[config.mk]
export PLATFORM = asap7
export DESIGN_NAME = dram_fifo32
export DESIGN_NICKNAME = d
export VERILOG_FILES = /design/src/rtl/dram_fifo_pkg.sv /design/src/rtl/ram32xw.sv /design/src/rtl/dram_fifo32.sv
export SDC_FILE = /design/constraint.sdc
export NUM_CORES = 1
export LEC_CHECK = 0
export BUFFER_PORTS_ARGS = -buffer_cell BUFx2_ASAP7_75t_R
export CAP_MARGIN = 20
export CORE_MARGIN = 1
export CORE_UTILIZATION = 63
export CORNER = WC
export DETAILED_ROUTE_END_ITERATION = 7
export GPL_TIMING_DRIVEN = 0
export HOLD_SLACK_MARGIN = 5.0
export PLACE_DENSITY = 0.82
export SYNTH_ARGS = -nofsm -noshare
export SYNTH_HDL_FRONTEND = slang
export SYNTH_SLANG_ARGS = --single-unit
[constraint.sdc]
# times in ps, capacitances in fF
create_clock -name clock_i -period 536 [get_ports clock_i]
set_input_delay 26.8 -clock clock_i [delete_from_list [all_inputs] [get_ports clock_i]]
set_output_delay 26.8 -clock clock_i [all_outputs]
set_load 3 [all_outputs]
[src/rtl/dram_fifo_pkg.sv]
`default_nettype none
// ============================================================================
// Module  : dram_fifo_pkg
// Brief   : Shared constants, pointer type and full test for dram_fifo32.
// Revision: 1.0 - initial release
// ============================================================================

package dram_fifo_pkg;

  localparam int unsigned DEPTH = 32;
  localparam int unsigned ABITS = 5;

  // Extra MSB distinguishes a full FIFO from an empty one at equal addresses.
  typedef logic [ABITS:0] ptr_t;

  function automatic logic ptr_full(input ptr_t wr, input ptr_t rd);
    return (wr[ABITS] != rd[ABITS]) && (wr[ABITS-1:0] == rd[ABITS-1:0]);
  endfunction

  function automatic logic ptr_empty(input ptr_t wr, input ptr_t rd);
    return (wr == rd);
  endfunction

endpackage

`default_nettype wire

[src/rtl/ram32xw.sv]
`default_nettype none
// ============================================================================
// Module  : ram32xw
// Brief   : WIDTH/2 parallel RAM32M-style 32x2 columns, write on port D,
//           asynchronous read on port A (B/C share the read address, unused).
// Revision: 1.0 - initial release
// ============================================================================

module ram32xw
  import dram_fifo_pkg::*;
#(
  parameter int unsigned WIDTH = 8
)(
  input  logic             clk,
  input  logic             i_we,
  input  logic [ABITS-1:0] i_addrd,
  input  logic [WIDTH-1:0] i_wdata,
  input  logic [ABITS-1:0] i_addra,
  output logic [WIDTH-1:0] o_rdata
);

  localparam int unsigned c_cols = WIDTH / 2;

  genvar g;
  generate
    for (g = 0; g < c_cols; g++) begin : g_col
      logic [1:0] r_mem [DEPTH];

      // Distributed RAM: no reset, contents survive FIFO reset.
      always_ff @(posedge clk) begin
        if (i_we) begin
          r_mem[i_addrd] <= i_wdata[2*g +: 2];
        end
      end

      assign o_rdata[2*g +: 2] = r_mem[i_addra];
    end
  endgenerate

endmodule

`default_nettype wire

[src/rtl/dram_fifo32.sv]
`default_nettype none
// ============================================================================
// Module  : dram_fifo32
// Brief   : 32-deep synchronous FIFO over distributed RAM with registered
//           flags and output. DRAM_FIFO_LEVEL_EN adds level_o / afull_o.
// Revision: 1.0 - initial release
// ============================================================================

module dram_fifo32
  import dram_fifo_pkg::*;
#(
  parameter int unsigned WIDTH = 8,
  parameter int unsigned ABITS = 5,
  parameter int unsigned AFULL = 28
)(
  input  logic             clock_i,
  input  logic             reset_i,
  input  logic             write_i,
  input  logic [WIDTH-1:0] data_i,
  output logic             full_o,
  input  logic             read_i,
  output logic [WIDTH-1:0] data_o,
  output logic             valid_o,
  output logic             empty_o
`ifdef DRAM_FIFO_LEVEL_EN
  ,
  output logic [ABITS:0]   level_o,
  output logic             afull_o
`endif
);

  generate
    if (ABITS != 5) begin : g_abits_check
      $error("dram_fifo32: ABITS must be 5");
    end
    if ((WIDTH % 2) != 0 || WIDTH == 0) begin : g_width_check
      $error("dram_fifo32: WIDTH must be even and non-zero");
    end
    if (AFULL > DEPTH) begin : g_afull_check
      $error("dram_fifo32: AFULL exceeds depth");
    end
  endgenerate

  ptr_t             r_wr_ptr;
  ptr_t             r_rd_ptr;
  ptr_t             w_wr_next;
  ptr_t             w_rd_next;
  logic             r_full;
  logic             r_empty;
  logic             r_valid;
  logic [WIDTH-1:0] r_data;
  logic [WIDTH-1:0] w_rdata;
  logic             w_push;
  logic             w_pop;

  // Requests against a registered blocking flag are simply dropped.
  assign w_push    = write_i & ~r_full;
  assign w_pop     = read_i & ~r_empty;
  assign w_wr_next = r_wr_ptr + ptr_t'(w_push);
  assign w_rd_next = r_rd_ptr + ptr_t'(w_pop);

  ram32xw #(
    .WIDTH (WIDTH)
  ) u_ram (
    .clk     (clock_i),
    .i_we    (w_push),
    .i_addrd (r_wr_ptr[ABITS-1:0]),
    .i_wdata (data_i),
    .i_addra (r_rd_ptr[ABITS-1:0]),
    .o_rdata (w_rdata)
  );

  // Flags come from next-state pointers so they are exact in the cycle after.
  always_ff @(posedge clock_i) begin
    if (reset_i) begin
      r_wr_ptr <= '0;
      r_rd_ptr <= '0;
      r_full   <= 1'b0;
      r_empty  <= 1'b1;
      r_valid  <= 1'b0;
      r_data   <= '0;
    end else begin
      r_wr_ptr <= w_wr_next;
      r_rd_ptr <= w_rd_next;
      r_full   <= ptr_full(w_wr_next, w_rd_next);
      r_empty  <= ptr_empty(w_wr_next, w_rd_next);
      r_valid  <= w_pop;
      if (w_pop) begin
        r_data <= w_rdata;
      end
    end
  end

  assign full_o  = r_full;
  assign empty_o = r_empty;
  assign valid_o = r_valid;
  assign data_o  = r_data;

`ifdef DRAM_FIFO_LEVEL_EN
  typedef logic [ABITS:0] level_t;
  localparam level_t c_afull = level_t'(AFULL);

  level_t r_level;
  level_t w_level_next;
  logic   r_afull;

  always_comb begin
    w_level_next = r_level;
    case ({w_push, w_pop})
      2'b10:   w_level_next = r_level + level_t'(1);
      2'b01:   w_level_next = r_level - level_t'(1);
      default: w_level_next = r_level;
    endcase
  end

  always_ff @(posedge clock_i) begin
    if (reset_i) begin
      r_level <= '0;
      r_afull <= 1'b0;
    end else begin
      r_level <= w_level_next;
      r_afull <= (w_level_next >= c_afull);
    end
  end

  assign level_o = r_level;
  assign afull_o = r_afull;
`endif

endmodule

`default_nettype wire
==> metrics.md <==
| Metric | Value |
|---|---|
| Syn avg cell area | `0.1268 µm²` |
| Clock Sinks | `about 280` |
| Die Area | `378.8 µm²` |
| Sw Ratio | `25.50%` |
| Endpoint class of the critical path | `register` |
| Reg power frac | `a little under 50%` |
| Clock power frac | `roughly a third` |
| Critical path class | `register to register` |
| Seq/Total Area, Yosys | `42.34%` |
| Post-synthesis simple-gate area fraction | `22.29%` |
| Synthesis-to-finish area growth | `8.370%` |
| Worst vdd ir | `about 0.0022 V` |
| Busiest grt layer | `M2` |
| Routed Antenna Nets | `0` |
| RSZ-0062 raised after global routing | `no` |
| Initial Util | `63.95%` |
| Post-synth cell types | `31` |
| Worst Hold Depth | `5` |
| Synth area leaders | `DFFHQNx1 42%, NAND2x1 12%, OA21x2 9.3%, AO21x1 7.1%, OA211x2 6.9%` |
| Routed len/inst | `2.913 µm` |
| Post-Synthesis Cell Area | `192.2 µm²` |
| Yosys top cell by area | `DFFHQNx1` |
| Width of the die | `19.46 µm` |
| M2 Track Usage GR | `37.16%` |
| Buffers added on ports | `21` |
| Share of cells above drive strength 1 | `36.76%` |
| Fmax | `1980 MHz` |
| Worst-Skew Late Latency | `142 ps` |
| Critical path startpoint category | `register` |
| DR vias | `14320` |
| Worst-Margin Slew | `roughly 140 ps` |
| Routability cong. | `around 0.7` |
| Largest family of logic cells by synthesized area | `compound AO/OA/AOI/OAI gates` |
| CTS tree | `built` |
| CP delay by family, top | `buffers and inverters` |
| Register bit total from synthesis | `roughly 280` |
| Worst endpoint required time | `roughly 670 ps` |
| Internal Power | `0.8724 mW` |
| Maximum fanout along the worst path | `10` |
| Final hold vios | `0` |
| Final Routed Wirelength | `5.127 mm` |
| Die H | `roughly 20 µm` |
| Drc violations | `0` |
| P_leak | `2788 nW` |
| Final setup fails | `0` |
| Net switching power | `0.2995 mW` |
| Hold WS | `8.924 ps` |
| Core Rows | `64` |
| Reg2Reg Depth | `8` |
| Synth Instances | `1515` |
| Commonest non-fill, non-tap cell in the layout | `DFFHQNx1` |
| Vias in the first global route | `12210` |
| Core footprint | `roughly 300 µm²` |
| Comb pwr share | `19.1%` |
| Xor-xnor portion of the synthesized cell area | `1.343%` |
| Routed vias/inst | `8.135` |
| M4 Track Usage GR | `6.535%` |
| Antenna fix cells | `0` |
| Compound-gate portion of the synthesized area | `25.45%` |
| M3 GRT Util | `31.03%` |
| Top-area cell type share of the netlist area | `42.34%` |
| Fin crit share | `94.21%` |
| Worst endpoint data arrival time | `635 ps` |
| Tot GR Track Use | `15.97%` |
| Buf/Inv on CP | `3` |
| Final min period | `504.9 ps` |
| Max-Cap Viols | `0` |
| Adder-cell share of the synthesized area | `0%` |
| 1st-pass router iterations | `4` |
| Rel. slew slack | `a little under three fifths` |
| Root Driver | `BUFx4` |
| Instance count on the critical path | `8` |
| Flop2flop setup slack | `31 ps` |
| Setup tns final | `0 ps` |
| Grt ovf | `0` |
| CTS H-tree depth | `2` |
| Iteration-0 DRC Markers | `433` |
| Clock Skew | `10.96 ps` |
| Hold WC Path Type | `input port to register` |
| Worst path cell trace | `BUFx6f > INVx2 > BUFx3 > NAND2x1 > OA211x2 > OR4x1 > AOI21x1 > AOI221x1` |
| Most frequent cells in the layout | `279 x DFFHQNx1, 274 x NAND2x1, 176 x OA21x2` |
| Largest net degree at the start of global routing | `12` |
| TritonCTS buffer count | `35` |
| Synth Warn # | `1` |
| Clock Tree Buf Depth | `3` |
| Slew Limit Fails | `0` |
| Status | `finished clean` |
| Reg clk slew, reported paths | `23 ps` |
| Boundary Pins | `23` |
| Fin nets | `1622` |
| Slowest-stage cell, CP | `DFFHQNx1` |
| Post-DP HPWL | `3.625 mm` |
| Mapped Nets | `1527` |
| First-pass GRT wire length | `7.323 mm` |
| Power Density | `5641 nW/µm²` |
| CP peak stage delay | `around 110 ps` |
power by group through the flow:
stage	Clock, mW	Combinational [mW]	Sequential (mW)
2_1_floorplan	0	0.179	0.578
3_3_place_gp	0	0.214	0.581
3_5_place_dp	0	0.216	0.581
4_1_cts	0.381	0.219	0.565
5_1_grt	0.399	0.230	0.566
6_report	0.385	0.225	0.565
flip-flops by register name, indices dropped and copies added, names as in the netlist:
register and count:
empty_o 1, r_wr_ptr 6, full_o 1, u_ram.g_col.r_mem 256
valid_o 1, r_rd_ptr 6, data_o 8
cell usage after synthesis (all sizes together):
cell,number
AND2,18
AND3,36
AND4,5
AO21,155
AO33,8
AOI21,4
AOI211,1
AOI221,2
BUF,128
DFFHQN,279
INV,135
NAND2,276
NOR2,121
NOR3,1
OA21,176
OA211,113
OA33,12
OAI21,2
OR2,9
OR3,9
OR4,7
OR5,2
XNOR2,11
XOR2,5
final timing paths:
path / end / from
worst max-delay path: data_o[5]$_SDFFE_PP0P_ / r_rd_ptr[1]$_SDFF_PP0_
worst min-delay path: data_o[5]$_SDFFE_PP0P_ / read_i
worst max register to register: data_o[5]$_SDFFE_PP0P_ / r_rd_ptr[1]$_SDFF_PP0_
worst min register to register: u_ram.g_col[1].r_mem[15][1]$_DFFE_PP_ / u_ram.g_col[1].r_mem[15][1]$_DFFE_PP_
through the flow:
step	setup WS [ps]	cells	cell area, µm²	utilization (%)	power (mW)
after floorplan	95.12	1515	192.2	-	0.7565
after global placement	55.10	1664	197.4	65.70	0.7949
after detailed placement	53.72	1664	197.4	65.70	0.7967
after CTS	49.15	1755	207.9	69.18	1.166
after global routing	30.81	1760	208.2	69.30	1.195
final	31.05	1760	208.2	69.30	1.175
logic make-up after synthesis:
group / count (synthesis)
compound gates: 473
xor+xnor: 16
buf+inv: 263
flops: 279
simple gates: 484
per-layer routing:
| metal | routed length (µm) | part of all wire [%] |
|---|---|---|
| M7 | 0 | 0 |
| M6 | 7 | 0.14 |
| M5 | 157 | 3.1 |
| M4 | 917 | 18 |
| M3 | 2373 | 46 |
| M2 | 1670 | 33 |
final cells by class:
class / instances / area, µm²
Buffer: 128 / 10.56
Clock buffer: 55 / 7.829
Clock inverter: 4 / 0.2916
Fill cell: 1617 / 92.23
Inverter: 135 / 5.934
Multi-Input combinational cell: 973 / 94.30
Sequential cell: 279 / 81.36
Tap cell: 128 / 3.732
Timing Repair Buffer: 58 / 4.228
worst reg2reg max path, stage by stage, from the launching register on:
cell and delay [ps]:
DFFHQNx1 112, BUFx6f 57, INVx2 36, BUFx3 64, NAND2x1 25, OA211x2 63, OR4x1 75, AOI21x1 31
AOI221x1 30
repair_timing:
item,4_1_cts,5_1_grt
setup buffers,0,0
gates resized for setup,0,0
hold buffers,32,5
endpoints found under the hold margin,245,7
(Power assumes the default switching activity.)
